This design was run with modified .lib files in place of the original ASAP7 PDK's. Gate delays, capacitances and power were changed (see the excerpt below), so these are not the results of the original ASAP7. The PDK's .lef, .gds and wire RC files are unchanged.

File: config.mk
export PLATFORM = asap7
export DESIGN_NAME = mc_ctrl
export DESIGN_NICKNAME = d
export VERILOG_FILES = /design/src/rtl/mc_ctrl.sv
export SDC_FILE = /design/constraint.sdc
export NUM_CORES = 1
export LEC_CHECK = 0
export BUFFER_PORTS_ARGS = -buffer_cell BUFx4_ASAP7_75t_R
export CORE_AREA = 1 1 5.1 5.3
export CORNER = WC
export CTS_BUF_LIST = BUFx8_ASAP7_75t_R
export DETAILED_ROUTE_END_ITERATION = 16
export DIE_AREA = 0 0 6.1 6.3
export GPL_TIMING_DRIVEN = 0
export PLACE_DENSITY = 0.76
export SYNTH_ARGS = -nofsm -noshare
export SYNTH_HDL_FRONTEND = slang
export SYNTH_SLANG_ARGS = --single-unit
export WC_NLDM_LIB_FILES = /design/modified/asap7sc7p5t_AO_RVT_SS_nldm_211120.lib /design/modified/asap7sc7p5t_INVBUF_RVT_SS_nldm_220122.lib /design/modified/asap7sc7p5t_OA_RVT_SS_nldm_211120.lib /design/modified/asap7sc7p5t_SIMPLE_RVT_SS_nldm_211120.lib /design/modified/asap7sc7p5t_SEQ_RVT_SS_nldm_220123.lib
File: constraint.sdc
# times in ps, capacitances in fF
create_clock -name clk -period 270 [get_ports clk]
set_clock_uncertainty 10 [all_clocks]
set_input_delay 54 -clock clk [delete_from_list [all_inputs] [get_ports clk]]
set_output_delay 54 -clock clk [all_outputs]
set_load 0.5 [all_outputs]
File: src/rtl/mc_ctrl.sv
// Multicycle main controller: decodes the latched instruction and walks it through
// fetch/decode/execute/memory/write-back, driving every datapath enable and select.

module mc_ctrl (
  input  logic       clk,
  input  logic       rst,
  input  logic [5:0] op,
  input  logic [5:0] funct,
  input  logic       zero,
  output logic       PCWr,
  output logic       IRWr,
  output logic       RFWr,
  output logic       DMWr,
  output logic [2:0] ALUctrl,
  output logic       BSel,
  output logic       ExtOp,
  output logic [1:0] WRSel,
  output logic       WDSel,
  output logic [1:0] NPCOp,
  output logic       retire,
  output logic [2:0] state
);

  typedef enum logic [2:0] {
    S_FETCH  = 3'd0,
    S_DECODE = 3'd1,
    S_EXE    = 3'd2,
    S_MEM_RD = 3'd3,
    S_MEM_WR = 3'd4,
    S_WB     = 3'd5,
    S_BRANCH = 3'd6,
    S_UNUSED = 3'd7
  } state_t;

  typedef enum logic [2:0] {
    C_ADDU = 3'd0,
    C_SUBU = 3'd1,
    C_ORI  = 3'd2,
    C_LW   = 3'd3,
    C_SW   = 3'd4,
    C_BEQ  = 3'd5,
    C_ILL  = 3'd6
  } iclass_t;

  localparam logic [5:0] OP_RTYPE = 6'b000000;
  localparam logic [5:0] OP_ORI   = 6'b001101;
  localparam logic [5:0] OP_LW    = 6'b100011;
  localparam logic [5:0] OP_SW    = 6'b101011;
  localparam logic [5:0] OP_BEQ   = 6'b000100;
  localparam logic [5:0] FN_ADDU  = 6'b100001;
  localparam logic [5:0] FN_SUBU  = 6'b100011;

  // Anything outside the supported subset is classified illegal and runs as a NOP.
  function automatic iclass_t decode_instr(input logic [5:0] op_v, input logic [5:0] funct_v);
    iclass_t c;
    c = C_ILL;
    case (op_v)
      OP_RTYPE: begin
        case (funct_v)
          FN_ADDU: c = C_ADDU;
          FN_SUBU: c = C_SUBU;
          default: c = C_ILL;
        endcase
      end
      OP_ORI:  c = C_ORI;
      OP_LW:   c = C_LW;
      OP_SW:   c = C_SW;
      OP_BEQ:  c = C_BEQ;
      default: c = C_ILL;
    endcase
    return c;
  endfunction

  state_t     state_r;
  state_t     next_state_s;
  iclass_t    iclass_s;
  logic [2:0] alu_s;
  logic       bsel_s;
  logic       extop_s;
  logic [1:0] wrsel_s;
  logic       wdsel_s;

  assign iclass_s = decode_instr(op, funct);
  assign state    = state_r;

  // Per-instruction datapath selects, held from EXE until the instruction retires.
  always_comb begin
    alu_s   = 3'b000;
    bsel_s  = 1'b0;
    extop_s = 1'b0;
    wrsel_s = 2'b00;
    wdsel_s = 1'b0;
    case (iclass_s)
      C_ADDU: begin
        alu_s   = 3'b001;
        wrsel_s = 2'b01;
      end
      C_SUBU: begin
        alu_s   = 3'b011;
        wrsel_s = 2'b01;
      end
      C_ORI: begin
        alu_s  = 3'b010;
        bsel_s = 1'b1;
      end
      C_LW: begin
        alu_s   = 3'b110;
        bsel_s  = 1'b1;
        extop_s = 1'b1;
        wdsel_s = 1'b1;
      end
      C_SW: begin
        alu_s   = 3'b111;
        bsel_s  = 1'b1;
        extop_s = 1'b1;
      end
      C_BEQ: begin
        alu_s   = 3'b101;
        extop_s = 1'b1;
      end
      default: begin
        alu_s = 3'b000;
      end
    endcase
  end

  // State register; reset always lands in FETCH.
  always_ff @(posedge clk) begin
    if (rst) begin
      state_r <= S_FETCH;
    end else begin
      state_r <= next_state_s;
    end
  end

  // Next-state sequencing.
  always_comb begin
    next_state_s = S_FETCH;
    case (state_r)
      S_FETCH: next_state_s = S_DECODE;
      S_DECODE: begin
        case (iclass_s)
          C_BEQ:   next_state_s = S_BRANCH;
          C_ILL:   next_state_s = S_FETCH;
          default: next_state_s = S_EXE;
        endcase
      end
      S_EXE: begin
        case (iclass_s)
          C_LW:    next_state_s = S_MEM_RD;
          C_SW:    next_state_s = S_MEM_WR;
          default: next_state_s = S_WB;
        endcase
      end
      S_MEM_RD: next_state_s = S_WB;
      S_MEM_WR: next_state_s = S_FETCH;
      S_WB:     next_state_s = S_FETCH;
      S_BRANCH: next_state_s = S_FETCH;
      default:  next_state_s = S_FETCH;
    endcase
  end

  // Output decode; reset forces every control output low regardless of state.
  always_comb begin
    PCWr    = 1'b0;
    IRWr    = 1'b0;
    RFWr    = 1'b0;
    DMWr    = 1'b0;
    ALUctrl = 3'b000;
    BSel    = 1'b0;
    ExtOp   = 1'b0;
    WRSel   = 2'b00;
    WDSel   = 1'b0;
    NPCOp   = 2'b00;
    retire  = 1'b0;
    if (!rst) begin
      case (state_r)
        S_FETCH: begin
          PCWr = 1'b1;
          IRWr = 1'b1;
        end
        S_DECODE: begin
          retire = (iclass_s == C_ILL);
        end
        S_EXE, S_MEM_RD: begin
          ALUctrl = alu_s;
          BSel    = bsel_s;
          ExtOp   = extop_s;
          WRSel   = wrsel_s;
          WDSel   = wdsel_s;
        end
        S_MEM_WR: begin
          ALUctrl = alu_s;
          BSel    = bsel_s;
          ExtOp   = extop_s;
          WRSel   = wrsel_s;
          WDSel   = wdsel_s;
          DMWr    = 1'b1;
          retire  = 1'b1;
        end
        S_WB: begin
          ALUctrl = alu_s;
          BSel    = bsel_s;
          ExtOp   = extop_s;
          WRSel   = wrsel_s;
          WDSel   = wdsel_s;
          RFWr    = 1'b1;
          retire  = 1'b1;
        end
        S_BRANCH: begin
          // Target is relative to PC+4, which FETCH already wrote back.
          ALUctrl = 3'b101;
          ExtOp   = 1'b1;
          NPCOp   = 2'b01;
          PCWr    = zero;
          retire  = 1'b1;
        end
        default: begin
          retire = 1'b0;
        end
      endcase
    end else begin
      ALUctrl = 3'b000;
    end
  end

endmodule


File: asap7_excerpts/config.mk
# Some lines of asap7/config.mk
# A value set with ?= is a default, which the design's own settings replace.
export DONT_USE_CELLS          = *x1p*_ASAP7* *xp*_ASAP7*
export DONT_USE_CELLS          += SDF* ICG*
export IO_PLACER_H             ?= M4
export IO_PLACER_V             ?= M5
export MIN_ROUTING_LAYER       ?= M2
export MIN_CLK_ROUTING_LAYER   ?= M4
export MAX_ROUTING_LAYER       ?= M7
File: asap7_excerpts/tech.lef
# Some lines of asap7/lef/asap7_tech_1x_201209.lef
LAYER M1
  TYPE ROUTING ;
  DIRECTION VERTICAL ;
  PITCH 0.036 ;
  WIDTH 0.018 ;
END M1
LAYER M2
  TYPE ROUTING ;
  DIRECTION HORIZONTAL ;
  WIDTH 0.018 ;
  PITCH 0.045 0.036 ;
END M2
LAYER M3
  TYPE ROUTING ;
  DIRECTION VERTICAL ;
  PITCH 0.036 ;
  WIDTH 0.018 ;
END M3
LAYER M4
  TYPE ROUTING ;
  DIRECTION HORIZONTAL ;
  PITCH 0.048 ;
  WIDTH 0.024 ;
END M4
LAYER M5
  TYPE ROUTING ;
  DIRECTION VERTICAL ;
  PITCH 0.048 ;
  WIDTH 0.024 ;
END M5
LAYER M6
  TYPE ROUTING ;
  DIRECTION HORIZONTAL ;
  PITCH 0.064 ;
  WIDTH 0.032 ;
END M6
LAYER M7
  TYPE ROUTING ;
  DIRECTION VERTICAL ;
  PITCH 0.064 ;
  WIDTH 0.032 ;
  TYPE ROUTING ;
  DIRECTION VERTICAL ;
END M7
# Some lines of asap7/lef/asap7sc7p5t_28_R_1x_220121a.lef
SITE asap7sc7p5t
  CLASS CORE ;
  SIZE 0.054 BY 0.270 ;
END asap7sc7p5t
File: asap7_excerpts/setRC.tcl
# Some lines of asap7/setRC.tcl
# kohm/um and fF/um, for estimates until the routed wires are extracted.
set_layer_rc -layer M2 -resistance 4.62311E-02 -capacitance 1.84542E-01
set_layer_rc -layer M3 -resistance 3.63251E-02 -capacitance 1.53955E-01
set_layer_rc -layer M4 -resistance 2.03083E-02 -capacitance 1.89434E-01
set_layer_rc -layer M5 -resistance 1.93005E-02 -capacitance 1.71593E-01
set_layer_rc -layer M6 -resistance 1.18619E-02 -capacitance 1.76146E-01
set_layer_rc -layer M7 -resistance 1.25311E-02 -capacitance 1.47030E-01
set_wire_rc -signal -resistance 3.23151E-02 -capacitance 1.73323E-01
set_wire_rc -clock -resistance 5.13971E-02 -capacitance 1.44549E-01
File: asap7_excerpts/modified/cells.lib
/* modified .lib (not the original values) */
/* Excerpt of the modified library that the flow read. Cells: for some kinds of gate, the type with
   the most instances after synthesis of run 1. Some cells of the worst setup path after layout of
   run 1 are included. Some of that path's arcs have their delay table, with only the index points
   near the path's slews and loads. Of an arc's conditions, only those that set its delay on the
   path are kept. The other tables are samples, cut to their first index points. All files have the
   units and conditions of the first. Everything else is left out. */
/* /design/modified/asap7sc7p5t_AO_RVT_SS_nldm_211120.lib (modified) */
library (asap7sc7p5t_AO_RVT_SS_nldm_211120) {
  delay_model : table_lookup;
  capacitive_load_unit (1,ff);
  leakage_power_unit : "1pW";
  time_unit : "1ps";
  voltage_unit : "1V";
  nom_voltage : 0.63;
  lu_table_template (delay_template_7x7_x1) {
    variable_1 : input_net_transition;
    variable_2 : total_output_net_capacitance;
  }
  cell (AO21x1_ASAP7_75t_R) {
    area : 0.08748;
    leakage_power () {
      value : 1228.59;
    }
    pin (Y) {
      direction : output;
      function : "(A1 * A2) + (B)";
    }
    pin (A1) {
      direction : input;
      capacitance : 0.432185;
      rise_capacitance : 0.432185;
      fall_capacitance : 0.42593;
    }
    pin (A2) {
      direction : input;
      capacitance : 0.443732;
      rise_capacitance : 0.443532;
      fall_capacitance : 0.443732;
    }
    pin (B) {
      direction : input;
      capacitance : 0.444478;
      rise_capacitance : 0.441286;
      fall_capacitance : 0.444478;
    }
  }
  cell (AO32x1_ASAP7_75t_R) {
    area : 0.11664;
    pin (Y) {
      direction : output;
      function : "(A1 * A2 * A3) + (B1 * B2)";
      timing () {
        related_pin : "A1";
        timing_sense : positive_unate;
        timing_type : combinational;
        when : "(A2 * A3 * B1 * !B2)";
        cell_fall (delay_template_7x7_x1) {
          index_1 ("5, 10");
          index_2 ("0.72, 1.44");
          values ( \
            "38.8356, 43.7871", \
            "40.0586, 45.0338" \
          );
        }
      }
    }
    pin (A1) {
      direction : input;
      capacitance : 0.392262;
      rise_capacitance : 0.389849;
      fall_capacitance : 0.392262;
    }
    pin (A2) {
      direction : input;
      capacitance : 0.321597;
      rise_capacitance : 0.321597;
      fall_capacitance : 0.319344;
    }
    pin (A3) {
      direction : input;
      capacitance : 0.362169;
      rise_capacitance : 0.362169;
      fall_capacitance : 0.358961;
    }
    pin (B1) {
      direction : input;
      capacitance : 0.348929;
      rise_capacitance : 0.348929;
      fall_capacitance : 0.348732;
    }
    pin (B2) {
      direction : input;
      capacitance : 0.313399;
      rise_capacitance : 0.313399;
      fall_capacitance : 0.309879;
    }
  }
}
/* /design/modified/asap7sc7p5t_INVBUF_RVT_SS_nldm_220122.lib (modified) */
library (asap7sc7p5t_INVBUF_RVT_SS_nldm_211120) {
  lu_table_template (delay_template_7x7_x1) {
    variable_1 : input_net_transition;
    variable_2 : total_output_net_capacitance;
  }
  cell (BUFx12f_ASAP7_75t_R) {
    area : 0.26244;
    pin (Y) {
      direction : output;
      function : "A";
      timing () {
        related_pin : "A";
        timing_sense : positive_unate;
        timing_type : combinational;
        cell_fall (delay_template_7x7_x1) {
          index_1 ("5, 10");
          index_2 ("5.76, 11.52, 23.04");
          values ( \
            "18.0058, 20.6591, 25.0548", \
            "19.3789, 22.0164, 26.4756" \
          );
        }
      }
    }
    pin (A) {
      direction : input;
      capacitance : 2.71974;
      rise_capacitance : 2.71974;
      fall_capacitance : 2.71853;
    }
  }
  cell (BUFx2_ASAP7_75t_R) {
    area : 0.0729;
    leakage_power () {
      value : 2470.53;
    }
    pin (Y) {
      direction : output;
      function : "A";
    }
    pin (A) {
      direction : input;
      capacitance : 0.633125;
      rise_capacitance : 0.633125;
      fall_capacitance : 0.632969;
    }
  }
  cell (BUFx3_ASAP7_75t_R) {
    area : 0.08748;
    pin (Y) {
      direction : output;
      function : "A";
      timing () {
        related_pin : "A";
        timing_sense : positive_unate;
        timing_type : combinational;
        cell_fall (delay_template_7x7_x1) {
          index_1 ("10, 20");
          index_2 ("1.44, 2.88, 5.76");
          values ( \
            "20.0883, 22.6621, 26.9487", \
            "22.8657, 25.442, 29.7391" \
          );
        }
      }
    }
    pin (A) {
      direction : input;
      capacitance : 0.734634;
      rise_capacitance : 0.73457;
      fall_capacitance : 0.734634;
    }
  }
  cell (BUFx6f_ASAP7_75t_R) {
    area : 0.1458;
    pin (Y) {
      direction : output;
      function : "A";
      timing () {
        related_pin : "A";
        timing_sense : positive_unate;
        timing_type : combinational;
        cell_fall (delay_template_7x7_x1) {
          index_1 ("5, 10");
          index_2 ("2.88, 5.76");
          values ( \
            "17.8104, 20.3806", \
            "19.2471, 21.7688" \
          );
        }
      }
    }
    pin (A) {
      direction : input;
      capacitance : 1.39905;
      rise_capacitance : 1.39905;
      fall_capacitance : 1.39752;
    }
  }
  cell (INVx1_ASAP7_75t_R) {
    area : 0.04374;
    leakage_power () {
      value : 883.947;
    }
    pin (Y) {
      direction : output;
      function : "!A";
      timing () {
        related_pin : "A";
        timing_sense : negative_unate;
        timing_type : combinational;
        cell_rise (delay_template_7x7_x1) {
          index_1 ("5, 10");
          index_2 ("0.72, 1.44");
          values ( \
            "8.2469, 12.1373", \
            "9.71556, 13.6328" \
          );
        }
      }
    }
    pin (A) {
      direction : input;
      capacitance : 0.613492;
      rise_capacitance : 0.613492;
      fall_capacitance : 0.612799;
    }
  }
}
/* /design/modified/asap7sc7p5t_OA_RVT_SS_nldm_211120.lib (modified) */
library (asap7sc7p5t_OA_RVT_SS_nldm_211120) {
  lu_table_template (delay_template_7x7_x1) {
    variable_1 : input_net_transition;
    variable_2 : total_output_net_capacitance;
  }
  cell (OA21x2_ASAP7_75t_R) {
    area : 0.10206;
    leakage_power () {
      value : 1722.02;
    }
    pin (Y) {
      direction : output;
      function : "(A1 * B) + (A2 * B)";
      timing () {
        related_pin : "A1";
        timing_sense : positive_unate;
        timing_type : combinational;
        cell_rise (delay_template_7x7_x1) {
          index_1 ("5, 10");
          index_2 ("1.44, 2.88");
          values ( \
            "16.6085, 19.7997", \
            "17.4506, 20.6462" \
          );
        }
      }
    }
    pin (A1) {
      direction : input;
      capacitance : 0.656646;
      rise_capacitance : 0.650664;
      fall_capacitance : 0.656646;
    }
    pin (A2) {
      direction : input;
      capacitance : 0.694943;
      rise_capacitance : 0.694943;
      fall_capacitance : 0.693946;
    }
    pin (B) {
      direction : input;
      capacitance : 0.680458;
      rise_capacitance : 0.680458;
      fall_capacitance : 0.6727;
    }
  }
}
/* /design/modified/asap7sc7p5t_SIMPLE_RVT_SS_nldm_211120.lib (modified) */
library (asap7sc7p5t_SIMPLE_RVT_SS_nldm_211120) {
  lu_table_template (delay_template_7x7_x1) {
    variable_1 : input_net_transition;
    variable_2 : total_output_net_capacitance;
  }
  power_lut_template (power_template_7x7_x1) {
    variable_1 : input_transition_time;
    variable_2 : total_output_net_capacitance;
  }
  cell (AND3x1_ASAP7_75t_R) {
    area : 0.08748;
    leakage_power () {
      value : 1025.3;
    }
    pin (Y) {
      direction : output;
      function : "(A * B * C)";
      internal_power () {
        related_pin : "C";
        rise_power (power_template_7x7_x1) {
          index_1 ("5, 10");
          index_2 ("0.72, 1.44, 2.88");
          values ( \
            "0.0888481, 0.0921498, 0.0955446", \
            "0.0867277, 0.089956, 0.0933474" \
          );
        }
      }
    }
    pin (A) {
      direction : input;
      capacitance : 0.630968;
      rise_capacitance : 0.629103;
      fall_capacitance : 0.630968;
    }
    pin (B) {
      direction : input;
      capacitance : 0.587803;
      rise_capacitance : 0.587803;
      fall_capacitance : 0.577282;
    }
    pin (C) {
      direction : input;
      capacitance : 0.586894;
      rise_capacitance : 0.586894;
      fall_capacitance : 0.57434;
    }
  }
  cell (AND3x4_ASAP7_75t_R) {
    area : 0.20412;
    pin (Y) {
      direction : output;
      function : "(A * B * C)";
      timing () {
        related_pin : "C";
        timing_sense : positive_unate;
        timing_type : combinational;
        cell_fall (delay_template_7x7_x1) {
          index_1 ("5, 10, 20");
          index_2 ("2.88, 5.76");
          values ( \
            "26.4241, 29.8623", \
            "27.4557, 30.9004", \
            "29.655, 33.0779" \
          );
        }
      }
    }
    pin (A) {
      direction : input;
      capacitance : 1.0691;
      rise_capacitance : 1.06856;
      fall_capacitance : 1.0691;
    }
    pin (B) {
      direction : input;
      capacitance : 1.02079;
      rise_capacitance : 1.02079;
      fall_capacitance : 0.982958;
    }
    pin (C) {
      direction : input;
      capacitance : 1.05743;
      rise_capacitance : 1.05743;
      fall_capacitance : 1.01722;
    }
  }
  cell (NOR2x1_ASAP7_75t_R) {
    area : 0.08748;
    leakage_power () {
      value : 1852.97;
    }
    pin (Y) {
      direction : output;
      function : "(!A * !B)";
      timing () {
        related_pin : "A";
        timing_sense : negative_unate;
        timing_type : combinational;
        cell_rise (delay_template_7x7_x1) {
          index_1 ("5, 10, 20");
          index_2 ("0.72, 1.44, 2.88");
          values ( \
            "9.2035, 12.2726, 18.3437", \
            "10.2807, 13.3725, 19.4686", \
            "12.1455, 15.2604, 21.3936" \
          );
        }
      }
      internal_power () {
        related_pin : "B";
        rise_power (power_template_7x7_x1) {
          index_1 ("5, 10, 20");
          index_2 ("0.72, 1.44, 2.88");
          values ( \
            "0.272176, 0.276137, 0.278312", \
            "0.264878, 0.26963, 0.273605", \
            "0.258991, 0.262857, 0.268791" \
          );
        }
      }
    }
    pin (A) {
      direction : input;
      capacitance : 0.789772;
      rise_capacitance : 0.766997;
      fall_capacitance : 0.789772;
    }
    pin (B) {
      direction : input;
      capacitance : 0.802749;
      rise_capacitance : 0.802749;
      fall_capacitance : 0.801302;
    }
  }
  cell (OR2x2_ASAP7_75t_R) {
    area : 0.08748;
    leakage_power () {
      value : 1368.65;
    }
    pin (Y) {
      direction : output;
      function : "(A) + (B)";
      timing () {
        related_pin : "B";
        timing_sense : positive_unate;
        timing_type : combinational;
        cell_fall (delay_template_7x7_x1) {
          index_1 ("20, 40");
          index_2 ("1.44, 2.88, 5.76");
          values ( \
            "27.9323, 31.701, 37.9012", \
            "32.4261, 36.165, 42.3323" \
          );
        }
      }
    }
    pin (A) {
      direction : input;
      capacitance : 0.41627;
      rise_capacitance : 0.408886;
      fall_capacitance : 0.41627;
    }
    pin (B) {
      direction : input;
      capacitance : 0.428402;
      rise_capacitance : 0.428402;
      fall_capacitance : 0.427517;
    }
  }
  cell (TIELOx1_ASAP7_75t_R) {
    area : 0.04374;
    leakage_power () {
      value : 2.30597;
    }
    pin (L) {
      direction : output;
      function : "0";
    }
  }
  cell (XNOR2x2_ASAP7_75t_R) {
    area : 0.16038;
    leakage_power () {
      value : 2787.97;
    }
    pin (Y) {
      direction : output;
      function : "(A * B) + (!A * !B)";
      timing () {
        related_pin : "A";
        timing_sense : positive_unate;
        timing_type : combinational;
        when : "B";
        cell_rise (delay_template_7x7_x1) {
          index_1 ("5, 10, 20");
          index_2 ("1.44, 2.88, 5.76");
          values ( \
            "26.4252, 31.302, 39.7283", \
            "27.5219, 32.4004, 40.8275", \
            "29.6833, 34.5529, 42.9826" \
          );
        }
      }
    }
    pin (A) {
      direction : input;
      capacitance : 0.857081;
      rise_capacitance : 0.856308;
      fall_capacitance : 0.857081;
    }
    pin (B) {
      direction : input;
      capacitance : 0.815851;
      rise_capacitance : 0.815851;
      fall_capacitance : 0.734966;
    }
  }
}
/* /design/modified/asap7sc7p5t_SEQ_RVT_SS_nldm_220123.lib (modified) */
library (asap7sc7p5t_SEQ_RVT_SS_nldm_220123) {
  lu_table_template (delay_template_7x7) {
    variable_1 : input_net_transition;
    variable_2 : total_output_net_capacitance;
  }
  power_lut_template (passive_power_template_7x1) {
    variable_1 : input_transition_time;
  }
  cell (DFFHQNx1_ASAP7_75t_R) {
    area : 0.2916;
    leakage_power () {
      value : 2203.77;
    }
    pin (QN) {
      direction : output;
      function : "IQN";
      timing () {
        related_pin : "CLK";
        timing_sense : non_unate;
        timing_type : rising_edge;
        cell_rise (delay_template_7x7) {
          index_1 ("5, 10");
          index_2 ("0.72, 1.44");
          values ( \
            "39.9582, 44.3901", \
            "41.0063, 45.4352" \
          );
        }
      }
    }
    pin (CLK) {
      direction : input;
      capacitance : 0.460037;
      rise_capacitance : 0.459964;
      fall_capacitance : 0.460037;
      internal_power () {
        when : "(!D * !QN)";
        fall_power (passive_power_template_7x1) {
          index_1 ("5, 10");
          values ( \
            "0.47838, 0.476151" \
          );
        }
      }
    }
    pin (D) {
      direction : input;
      capacitance : 0.540468;
      rise_capacitance : 0.540468;
      fall_capacitance : 0.534217;
    }
    ff (IQN,IQNN) {
      clocked_on : "CLK";
      next_state : "!D";
    }
  }
}
(results with the modified .lib)
Cells and area after synthesis of run 1, for the excerpt's cell types
{"cell_type": "AND3x1", "count": 8, "area_um2": 0.700}
{"cell_type": "INVx1", "count": 8, "area_um2": 0.350}
{"cell_type": "NOR2x1", "count": 5, "area_um2": 0.437}
{"cell_type": "OA21x2", "count": 4, "area_um2": 0.408}
{"cell_type": "BUFx2", "count": 4, "area_um2": 0.292}
{"cell_type": "DFFHQNx1", "count": 3, "area_um2": 0.875}
{"cell_type": "AO21x1", "count": 2, "area_um2": 0.175}
{"cell_type": "OR2x2", "count": 2, "area_um2": 0.175}
{"cell_type": "XNOR2x2", "count": 1, "area_um2": 0.160}
{"cell_type": "BUFx6f", "count": 1, "area_um2": 0.146}
{"cell_type": "AO32x1", "count": 1, "area_um2": 0.117}
{"cell_type": "TIELOx1", "count": 1, "area_um2": 0.044}
{"cell_type": "types not in the excerpt (13)", "count": 20, "area_um2": 2.420}
{"cell_type": "total", "count": 60, "area_um2": 6.299}

Cell delays on the worst setup path of the routed design of run 1
With extracted wires. A load is pins plus wire; the timer also models wire resistance, so a delay can differ from the table's value at that load.
{"block": "layout_path_start", "path_kind": "input to output", "port_arrival_ps": 54.0}
{"cell_type": "BUFx12f", "arc": "A->Y", "edges": "fall->fall", "input_wire_delay_ps": 0.2, "in_slew_ps": 0.5, "output_load_fF": 3.90, "cell_delay_ps": 15.8}
{"cell_type": "AND3x4", "arc": "C->Y", "edges": "fall->fall", "input_wire_delay_ps": 0.4, "in_slew_ps": 8.4, "output_load_fF": 1.59, "cell_delay_ps": 25.6}
{"cell_type": "AO32x1", "arc": "A1->Y", "edges": "fall->fall", "input_wire_delay_ps": 0.2, "in_slew_ps": 9.8, "output_load_fF": 1.43, "cell_delay_ps": 44.9}
{"cell_type": "OR2x2", "arc": "B->Y", "edges": "fall->fall", "input_wire_delay_ps": 0.2, "in_slew_ps": 24.6, "output_load_fF": 0.61, "cell_delay_ps": 26.8}
{"cell_type": "AO21x2", "arc": "A2->Y", "edges": "fall->fall", "input_wire_delay_ps": 0.1, "in_slew_ps": 9.6, "output_load_fF": 1.50, "cell_delay_ps": 35.7}
{"cell_type": "BUFx3", "arc": "A->Y", "edges": "fall->fall", "input_wire_delay_ps": 0.1, "in_slew_ps": 17.4, "output_load_fF": 1.45, "cell_delay_ps": 22.1}
{"cell_type": "BUFx6f", "arc": "A->Y", "edges": "fall->fall", "input_wire_delay_ps": 0.1, "in_slew_ps": 9.5, "output_load_fF": 0.66, "cell_delay_ps": 17.2}
{"block": "layout_path_end", "arrival_time_ps": 243.2, "required_ps": 206.0, "path_slack_ps": -37.2}

(results with the modified .lib)
==> impl_metrics.py, run 1 <==
metrics = {
    "finish": {
        "post_route_cells_drive_above_1_share": 0.731,
        "antenna-diode-count": 0,
        "syn_to_final_growth_pct": 110,
        "post-route-util": 0.807,
        "final_cell_area_um2": 13.2,
        "largest_register_ff_count": 3,
        "nNetsFinal": 120,
    },
    "drt": {
        "drt_first_iter_violations": 0,
        "routed-wl-m4_um": 28,
        "vias": 713,
        "drcViolationCount": 0,
        "drt_wl_total_um": 176,
        "wl_m3_um": 87,
        "route.layer.m2.wl_um": 56,
        "detailed_router_iteration_count_before_antenna_repair": 1,
        "drtAntennaViolNets": 0,
        "drt-wirelength-per-cell_um": 1.31,
        "via_per_inst": 5.32,
    },
    "synth": {
        "ys_ff_latch": 3,
        "synth_cell_type_count": 25,
        "mappedNetlistArea_um2": 6.30,
        "synthFlopType": "DFFHQNx1_ASAP7_75t_R",
        "seq_area_frac_synth": 0.139,
        "asyncSetResetFlopFracSynth": 0,
        "synthCells": 60,
        "yosys_warnings": 1,
        "syn_area_per_cell_um2": 0.105,
    },
    "placed_design": {
        "gp_congestion": 0.460,
        "io_buffers": 30,
        "placedInstanceArea_um2": 10.5,
        "dp.final_hpwl_um": 130,
    },
    "min_path": {
        "whs_path_depth": 3,
        "hp-class": "primary input to register",
    },
    "clocking": {
        "clkSinkCount": 3,
        "tritoncts_clock_tree": "done",
        "htree_num_levels": 1,
        "cts_buffers": 3,
        "clkSlewWorstSetupHoldPaths_ps": 10,
        "clk-insertion-delay-late_ps": 43,
        "ctsRootBufferMaster": "BUFx8_ASAP7_75t_R",
        "clk_path_buf_depth": 2,
    },
    "timing": {
        "final_cycle_utilization_of_the_critical_path": 1.14,
        "maxSlewHeadroom": 0.843,
        "timing.hold.ws_ps": 44.3,
        "worstMarginPinSlew_ps": 50.3,
        "finalCriticalPeriod_ps": 307,
        "final-max-slew-violation-count": 0,
        "setup_repair_after_global_routing_missed_its_margin": "true",
        "hold_viol_final": 0,
        "worst_case_setup_margin_in_the_final_layout_ps": -37.2,
        "final-setup-viol-count": 6,
        "max_freq_ghz": 3.25,
    },
    "job": {
        "cap_violations": 0,
    },
    "setup_path": {
        "r2r_slack_ps": 82,
        "crit_chain": "BUFx12f -> AND3x4 -> AO32x1 -> OR2x2 -> AO21x2 -> BUFx3 -> BUFx6f",
        "critical_path_end_type": "primary output",
        "cp_peak_stage_delay_ps": 45,
        "timing.critical_path.from_type": "primary input",
        "worstPathArrival_ps": 243,
        "r2r.worst_path.cells": 5,
        "critical_path_peak_fanout": 3,
        "worstSetupPathType": "primary input to primary output",
        "critical-path-slowest-cell": "AO32x1_ASAP7_75t_R",
        "worst-endpoint-required_ps": 206,
    },
    "floorplanning": {
        "start_util": 0.384,
        "design.die.area_um2": 38.4,
        "die_height_um": 6.30,
        "placeable_core_region_um2": 16.4,
        "floorplan.die.width_um": 6.10,
        "top_level_ports": 33,
        "rows": 15,
    },
    "power": {
        "p_total_w": 0.0000698,
        "irDropWorstVdd_mv": 2.13,
        "pd_cells_mw_per_mm2": 5270,
        "p_leak_nw": 283,
    },
    "global_routing": {
        "wire_length_of_the_first_global_routing_pass_um": 294,
        "grt_pass1_vias": 738,
        "grt_usage": 0.0590,
        "grt_start_max_net_pins": 10,
        "global_route.overflow_total": 0,
    },
    "outcome": {
        "violations": "negative setup slack",
        "outcome": "finished with violations",
    },
}
worst paths after layout:
path,endpoint,startpoint
hold / removal,state[1]$_SDFF_PP0_,rst
setup reg to reg,state[0]$_SDFF_PP0_,state[1]$_SDFF_PP0_
setup / recovery,ALUctrl[2],op[1]
hold reg to reg,state[2]$_SDFF_PP0_,state[0]$_SDFF_PP0_
cells in the mapped netlist (2+ instances only):
cell type / number / area (um^2)
DFFHQNx1_ASAP7_75t_R: 3 / 0.875
OR2x2_ASAP7_75t_R: 2 / 0.175
OA21x2_ASAP7_75t_R: 4 / 0.408
BUFx2_ASAP7_75t_R: 4 / 0.292
AND3x1_ASAP7_75t_R: 8 / 0.700
INVx1_ASAP7_75t_R: 8 / 0.350
AO21x1_ASAP7_75t_R: 2 / 0.175
AND2x2_ASAP7_75t_R: 4 / 0.350
AND4x1_ASAP7_75t_R: 2 / 0.204
OA211x2_ASAP7_75t_R: 3 / 0.350
NOR2x1_ASAP7_75t_R: 5 / 0.437
INVx2_ASAP7_75t_R: 2 / 0.117
final cells by class:
type | instances | area, um^2
Buffer | 4 | 0.306
Clock buffer | 3 | 0.525
Clock inverter | 1 | 0.0437
Fill cell | 86 | 3.16
Inverter | 10 | 0.656
Multi-Input combinational cell | 41 | 4.84
Sequential cell | 3 | 0.875
Tap cell | 30 | 0.875
Tie cell | 2 | 0.0875
Timing Repair Buffer | 40 | 5.03
logic make-up (layout without fill, tap and decap cells):
logic type      after synthesis  in the layout  synth area share
simple gates                 25             25             0.403
flops                         3              3             0.139
other cells                   1              2           0.00694
compound gates               15             15             0.282
buf+inv                      15             58             0.144
xor+xnor                      1              1            0.0255
metal layers:
metal	vias to the layer above	GRT usage	share of wire
M1	291	-	-
M2	368	0.0918	0.32
M3	47	0.134	0.49
M4	7	0.0390	0.16
M5	0	0.0196	0.017
M6	0	0	0
M7	-	0	0
power by group:
part | switching [W] | internal [W]
combinational | 0.00000719 | 0.0000138
sequential | 0.000000136 | 0.0000115
clock | 0.00000685 | 0.0000300
total | 0.0000142 | 0.0000553
what timing repair did:
item / 4_1_cts / 5_1_grt
setup endpoints to repair: 9 / 11
gates resized for setup: 41 / 3
hold buffers: 0 / 0
setup buffers: 9 / 1
pin swaps: 12 / 3
worst max-delay path, delay by kind of cell:
| family | cells | cell delay [ps] |
|---|---|---|
| compound gates | 2 | 81 |
| buf+inv | 3 | 55 |
| simple gates | 2 | 52 |
cell usage in the layout (no fill, tap or decap), drive strengths merged:
cell,count
BUF,47
INV,11
AND3,8
AND2,5
NOR2,5
OA21,4
OA211,3
DFFHQN,3
AND4,3
AO21,3
OR2,2
TIELO,2
AND5,2
XNOR2,1
AOI21,1
AO32,1
OA31,1
AOI211,1
OAI21,1
through the flow:
step | std cells | setup slack [ps] | TNS [ps]
final | 134 | -37.2 | -141
after global routing | 134 | -41.7 | -176
after CTS | 133 | -35.9 | -143
after detailed placement | 121 | -66.8 | -208
after global placement | 121 | -65.7 | -206
after floorplan | 61 | 0.951 | 0
(Power assumes the default switching activity.)
==> run 2: changes to the inputs <==
--- a/config.mk
+++ b/config.mk
@@ -6,13 +6,12 @@
 export NUM_CORES = 1
 export LEC_CHECK = 0
 export BUFFER_PORTS_ARGS = -buffer_cell BUFx4_ASAP7_75t_R
-export CORE_AREA = 1 1 5.1 5.3
+export CORE_UTILIZATION = 30
 export CORNER = WC
 export CTS_BUF_LIST = BUFx8_ASAP7_75t_R
 export DETAILED_ROUTE_END_ITERATION = 16
-export DIE_AREA = 0 0 6.1 6.3
 export GPL_TIMING_DRIVEN = 0
-export PLACE_DENSITY = 0.76
+export PLACE_DENSITY = 0.63
 export SYNTH_ARGS = -nofsm -noshare
 export SYNTH_HDL_FRONTEND = slang
 export SYNTH_SLANG_ARGS = --single-unit
(results with the modified .lib)
==> run 2 against run 1 <==
Effect of this change: the run still ends with negative setup slack unresolved; worst setup slack got worse by 4.4 ps; global-route usage hardly changed; clock power about the same; power increased by 0.73%; count of clock-buffer cells in the layout stayed put; die area increased by 13%; final cell count grew 6.7%; routed wire length rose by 9.7%; critical endpoint unchanged; non-clock buffer count rose by 7; hold slack better by 19 ps.
==> impl_metrics.py, run 2 (same netlist as run 1, synthesis figures left out) <==
metrics = {
    "timing": {
        "max_freq_ghz": 3.21,
        "maxSlewHeadroom": 0.835,
        "hold_viol_final": 0,
        "final-max-slew-violation-count": 0,
        "worst_case_setup_margin_in_the_final_layout_ps": -41.7,
        "finalCriticalPeriod_ps": 312,
        "worstMarginPinSlew_ps": 52.8,
        "final_cycle_utilization_of_the_critical_path": 1.15,
        "final-setup-viol-count": 9,
        "setup_repair_after_global_routing_missed_its_margin": "true",
        "timing.hold.ws_ps": 63.1,
    },
    "setup_path": {
        "crit_chain": "BUFx12f -> INVx5 -> AND3x4 -> AO32x1 -> OR2x2 -> AO21x2 -> BUFx3 -> BUFx6f",
        "critical-path-slowest-cell": "AO32x1_ASAP7_75t_R",
        "cp_peak_stage_delay_ps": 47,
        "worst-endpoint-required_ps": 206,
        "timing.critical_path.from_type": "primary input",
        "critical_path_end_type": "primary output",
        "worstPathArrival_ps": 248,
        "worstSetupPathType": "primary input to primary output",
        "r2r.worst_path.cells": 5,
        "critical_path_peak_fanout": 3,
    },
    "finish": {
        "mostFrequentLayoutCells": "BUFx4_ASAP7_75t_R (17), BUFx2_ASAP7_75t_R (10), BUFx3_ASAP7_75t_R (9), BUFx6f_ASAP7_75t_R (9), AND3x1_ASAP7_75t_R (6)",
        "final_cell_area_um2": 14.1,
        "nNetsFinal": 127,
        "post-route-util": 0.718,
        "antenna-diode-count": 0,
        "post_route_cells_drive_above_1_share": 0.757,
        "final_common_cell": "BUFx4_ASAP7_75t_R",
        "largest_register_ff_count": 3,
        "syn_to_final_growth_pct": 123,
    },
    "clocking": {
        "clk-insertion-delay-late_ps": 43,
        "cts_stage_hold_buffer_count": 0,
        "clk_path_buf_depth": 2,
        "clkSlewWorstSetupHoldPaths_ps": 10,
        "cts_buffers": 3,
        "ctsRootBufferMaster": "BUFx8_ASAP7_75t_R",
        "htree_num_levels": 1,
        "tritoncts_clock_tree": "done",
        "clkSinkCount": 3,
    },
    "power": {
        "net-switching-power_w": 0.0000143,
        "p_int_w": 0.0000556,
        "share_clk_of_total_power": 0.523,
        "power.share.combinational": 0.312,
        "sequentialPowerShare": 0.165,
        "irDropWorstVdd_mv": 2.90,
        "pd_cells_mw_per_mm2": 4990,
        "p_leak_nw": 320,
        "netSwitchingFraction": 0.204,
    },
    "outcome": {
        "outcome": "finished with violations",
        "violations": "negative setup slack",
    },
    "placed_design": {
        "preCtsSetupSlack_ps": -66.3,
        "io_buffers": 30,
        "gp_congestion": 0.466,
        "placedInstanceArea_um2": 10.5,
        "dp.final_hpwl_um": 134,
    },
    "drt": {
        "drtAntennaViolNets": 0,
        "drt_wl_total_um": 193,
        "via_per_inst": 4.98,
        "drt-wirelength-per-cell_um": 1.35,
        "detailed_router_iteration_count_before_antenna_repair": 2,
        "vias": 712,
        "drcViolationCount": 0,
        "drt_first_iter_violations": 4,
    },
    "floorplanning": {
        "top_level_ports": 33,
        "rows": 16,
        "floorplan.die.width_um": 6.58,
        "design.die.area_um2": 43.3,
        "die_height_um": 6.58,
        "start_util": 0.321,
        "placeable_core_region_um2": 19.6,
    },
    "min_path": {
        "whs_path_depth": 4,
        "hp-class": "primary input to register",
    },
    "global_routing": {
        "grt_start_max_net_pins": 10,
        "wire_length_of_the_first_global_routing_pass_um": 322,
        "global_route.overflow_total": 0,
        "grt_usage": 0.0588,
        "grt_pass1_vias": 736,
    },
    "job": {
        "cap_violations": 0,
    },
}
[run 2: layer usage]
metal / vias to the layer above / GRT usage / wire [um]
M7: - / 0 / 0
M6: 0 / 0 / 0
M5: 0 / 0.0101 / 2
M4: 4 / 0.0356 / 26
M3: 46 / 0.134 / 100
M2: 357 / 0.103 / 64
M1: 305 / - / -
[run 2: path summary, 6_finish.rpt]
| path | slack, ps | end | startpoint |
|---|---|---|---|
| max | -42 | ALUctrl[2] | op[2] |
| min | 63 | state[1]$_SDFF_PP0_ | rst |
| max reg2reg | 88 | state[0]$_SDFF_PP0_ | state[1]$_SDFF_PP0_ |
| min reg2reg | 77 | state[2]$_SDFF_PP0_ | state[0]$_SDFF_PP0_ |
[run 2: power groups by stage]
stage	clock (W)	sequential [W]	combinational (W)
after floorplan	0	0.0000118	0.00000785
after global placement	0	0.0000118	0.0000157
after detailed placement	0	0.0000118	0.0000157
after CTS	0.0000369	0.0000116	0.0000209
after global routing	0.0000377	0.0000116	0.0000227
final	0.0000367	0.0000116	0.0000219
[run 2: critical path, delay by kind of cell]
kind	cells	cell delay, ps
compound gates	2	84
buf+inv	4	60
simple gates	2	48
[run 2: cell type report]
type,count,area (um^2)
repair buffers,47,5.69
fillers,118,5.53
multi-input cells,41,4.96
well taps,32,0.933
flip-flops and latches,3,0.875
inverters,10,0.656
clock buffers,3,0.525
plain buffers,4,0.306
tie cells,2,0.0875
clock inverters,1,0.0437
[run 2: what timing repair did]
action | CTS | global route
setup endpoints to repair | 9 | 11
setup buffers | 15 | 2
pin swaps | 15 | 6
gates resized for setup | 47 | 7
[run 2: through the flow]
step | cells | power [W] | setup TNS (ps)
after floorplan | 61 | 0.0000197 | 0
after global placement | 123 | 0.0000275 | -209
after detailed placement | 123 | 0.0000276 | -210
after CTS | 141 | 0.0000693 | -180
after global routing | 143 | 0.0000720 | -238
final | 143 | 0.0000703 | -187
==> run 3: changes to the inputs <==
--- a/config.mk
+++ b/config.mk
@@ -11,7 +11,7 @@
 export CTS_BUF_LIST = BUFx8_ASAP7_75t_R
 export DETAILED_ROUTE_END_ITERATION = 16
 export GPL_TIMING_DRIVEN = 0
-export PLACE_DENSITY = 0.63
+export PLACE_DENSITY = 0.6
 export SYNTH_ARGS = -nofsm -noshare
 export SYNTH_HDL_FRONTEND = slang
 export SYNTH_SLANG_ARGS = --single-unit
==> constraint.sdc (replaced) <==
# times in ps, capacitances in fF
create_clock -name clk -period 300 [get_ports clk]
set_clock_uncertainty 10 [all_clocks]
set_input_delay 60 -clock clk [delete_from_list [all_inputs] [get_ports clk]]
set_output_delay 60 -clock clk [all_outputs]
set_load 0.5 [all_outputs]
(results with the modified .lib)
==> run 3 against run 2 <==
Effect of this change: the flow still finishes with violations (negative setup slack); sequential power shrank 10%; via count increased by 1.8%; sequential share of layout area grew 0.25 points; die area unchanged; count of clock-buffer cells in the layout unchanged; non-clock buffer count increased by 1; global-route usage decreased by 0.087 points; register-to-register slack better by 25 ps; combinational power shrank 10%; critical endpoint unchanged; largest cell class unchanged; highest routed layer unchanged.
==> impl_metrics.py, run 3 (same netlist as run 1, synthesis figures left out) <==
metrics = {
    "drt": {
        "drt_wl_total_um": 190,
        "route.layer.m2.wl_um": 70,
        "detailed_router_iteration_count_before_antenna_repair": 2,
        "via_per_inst": 5.03,
        "wl_m3_um": 83,
        "drt-wirelength-per-cell_um": 1.32,
        "drt_first_iter_violations": 4,
        "drcViolationCount": 0,
        "vias": 725,
        "routed-wl-m4_um": 32,
        "drtAntennaViolNets": 0,
    },
    "setup_path": {
        "critical_path_peak_fanout": 4,
        "worst-endpoint-required_ps": 230,
        "crit-reg2reg-launch": "state[1]$_SDFF_PP0_",
        "critical-path-slowest-cell": "AO32x1_ASAP7_75t_R",
        "crit_chain": "BUFx12f -> INVx5 -> AND3x1 -> AO32x1 -> OR2x2 -> AO21x2 -> BUFx3 -> BUFx6f",
        "timing.critical_path.from_type": "primary input",
        "worstSetupPathType": "primary input to primary output",
        "critical_path_end_type": "primary output",
        "worstPathArrival_ps": 249,
        "cp_peak_stage_delay_ps": 50,
        "critPathLaunch": "op[2]",
    },
    "clocking": {
        "clk_path_buf_depth": 2,
        "clkSinkCount": 3,
        "ctsRootBufferMaster": "BUFx8_ASAP7_75t_R",
        "cts_buffers": 3,
        "clk-insertion-delay-late_ps": 43,
        "htree_num_levels": 1,
        "clkSlewWorstSetupHoldPaths_ps": 10,
        "tritoncts_clock_tree": "done",
        "cts_stage_hold_buffer_count": 0,
    },
    "timing": {
        "maxSlewHeadroom": 0.846,
        "worstMarginPinSlew_ps": 49.3,
        "final-max-slew-violation-count": 0,
        "max_freq_ghz": 3.13,
        "final-setup-viol-count": 6,
        "timing.hold.ws_ps": 68.9,
        "finalCriticalPeriod_ps": 319,
        "worst_case_setup_margin_in_the_final_layout_ps": -19.2,
        "final_cycle_utilization_of_the_critical_path": 1.06,
        "hold_viol_final": 0,
        "setup_repair_after_global_routing_missed_its_margin": "true",
    },
    "finish": {
        "mostFrequentLayoutCells": "BUFx4_ASAP7_75t_R (20), BUFx2_ASAP7_75t_R (14), AND3x1_ASAP7_75t_R (7), BUFx3_ASAP7_75t_R (6)",
        "final_cell_area_um2": 13.7,
        "nNetsFinal": 128,
        "final_cells": 144,
        "post-route-util": 0.702,
        "final.fill_count": 109,
        "largest_register_ff_count": 3,
        "syn_to_final_growth_pct": 118,
        "post_route_cells_drive_above_1_share": 0.750,
        "final_common_cell": "BUFx4_ASAP7_75t_R",
        "antenna-diode-count": 0,
    },
    "global_routing": {
        "grt_start_max_net_pins": 10,
        "grt_pass1_vias": 728,
        "wire_length_of_the_first_global_routing_pass_um": 311,
        "global_route.overflow_total": 0,
        "grt_usage": 0.0579,
    },
    "power": {
        "share_clk_of_total_power": 0.528,
        "p_int_w": 0.0000501,
        "netSwitchingFraction": 0.211,
        "irDropWorstVdd_mv": 2.45,
        "power.share.combinational": 0.309,
        "p_leak_nw": 301,
        "net-switching-power_w": 0.0000135,
        "sequentialPowerShare": 0.163,
        "pd_cells_mw_per_mm2": 4650,
    },
    "floorplanning": {
        "start_util": 0.321,
        "top_level_ports": 33,
        "rows": 16,
        "floorplan.die.width_um": 6.58,
        "design.die.area_um2": 43.3,
        "die_height_um": 6.58,
        "placeable_core_region_um2": 19.6,
    },
    "placed_design": {
        "io_buffers": 30,
        "place.detailed.instances": 123,
        "dp.final_hpwl_um": 138,
        "gp_congestion": 0.469,
        "placedInstanceArea_um2": 10.3,
    },
    "outcome": {
        "violations": "negative setup slack",
        "outcome": "finished with violations",
    },
    "min_path": {
        "hold_path.startpoint": "rst",
        "hp-class": "primary input to register",
    },
    "job": {
        "cap_violations": 0,
    },
}
## run 3: worst max-delay path, delay by kind of cell
kind,cells,cell delay (ps)
AO/OA/AOI/OAI,2,85
AND/OR/NAND/NOR,2,42
buffers and inverters,4,60
## run 3: power by group through the flow
| stage | combinational (W) | clock [W] | sequential [W] |
|---|---|---|---|
| 6_report | 0.0000197 | 0.0000337 | 0.0000104 |
| 5_1_grt | 0.0000204 | 0.0000349 | 0.0000105 |
| 4_1_cts | 0.0000186 | 0.0000339 | 0.0000104 |
| 3_5_place_dp | 0.0000135 | 0 | 0.0000107 |
| 3_3_place_gp | 0.0000135 | 0 | 0.0000107 |
| 2_1_floorplan | 0.00000665 | 0 | 0.0000106 |
## run 3: layout make-up
class | instances | area [um^2] | share of cell area
multi-input cells | 41 | 4.72 | 0.344
clock buffers | 3 | 0.525 | 0.0382
tie cells | 2 | 0.0875 | 0.00636
plain buffers | 4 | 0.306 | 0.0223
inverters | 10 | 0.685 | 0.0498
repair buffers | 48 | 5.55 | 0.404
well taps | 32 | 0.933 | 0.0679
flip-flops and latches | 3 | 0.889 | 0.0647
clock inverters | 1 | 0.0437 | 0.00318
## run 3: metal layers
layer | GRT usage | share of wire
M2 | 0.102 | 0.37
M3 | 0.114 | 0.44
M4 | 0.0475 | 0.17
M5 | 0.0213 | 0.021
M6 | 0 | 0
M7 | 0 | 0
## run 3: timing repair
action,CTS,global route
pin swaps,11,6
gates resized for setup,37,15
endpoints found under the setup margin,6,8
gates cloned,0,0
setup buffers,15,3
## run 3: path summary, 6_finish.rpt
path / cells after the start / end / slack, ps
hold reg to reg: 3 / state[2]$_SDFF_PP0_ / 74
setup reg to reg: 5 / state[0]$_SDFF_PP0_ / 113
hold / removal: 4 / state[1]$_SDFF_PP0_ / 69
setup / recovery: 8 / ALUctrl[2] / -19
## run 3: through the flow
stage | worst slack, ps | TNS [ps] | total power (W)
after floorplan | 10.1 | 0 | 0.0000173
after global placement | -50.3 | -141 | 0.0000241
after detailed placement | -51.0 | -145 | 0.0000242
after CTS | -17.2 | -52.1 | 0.0000629
after global routing | -24.8 | -95.3 | 0.0000658
final | -19.2 | -66.1 | 0.0000639
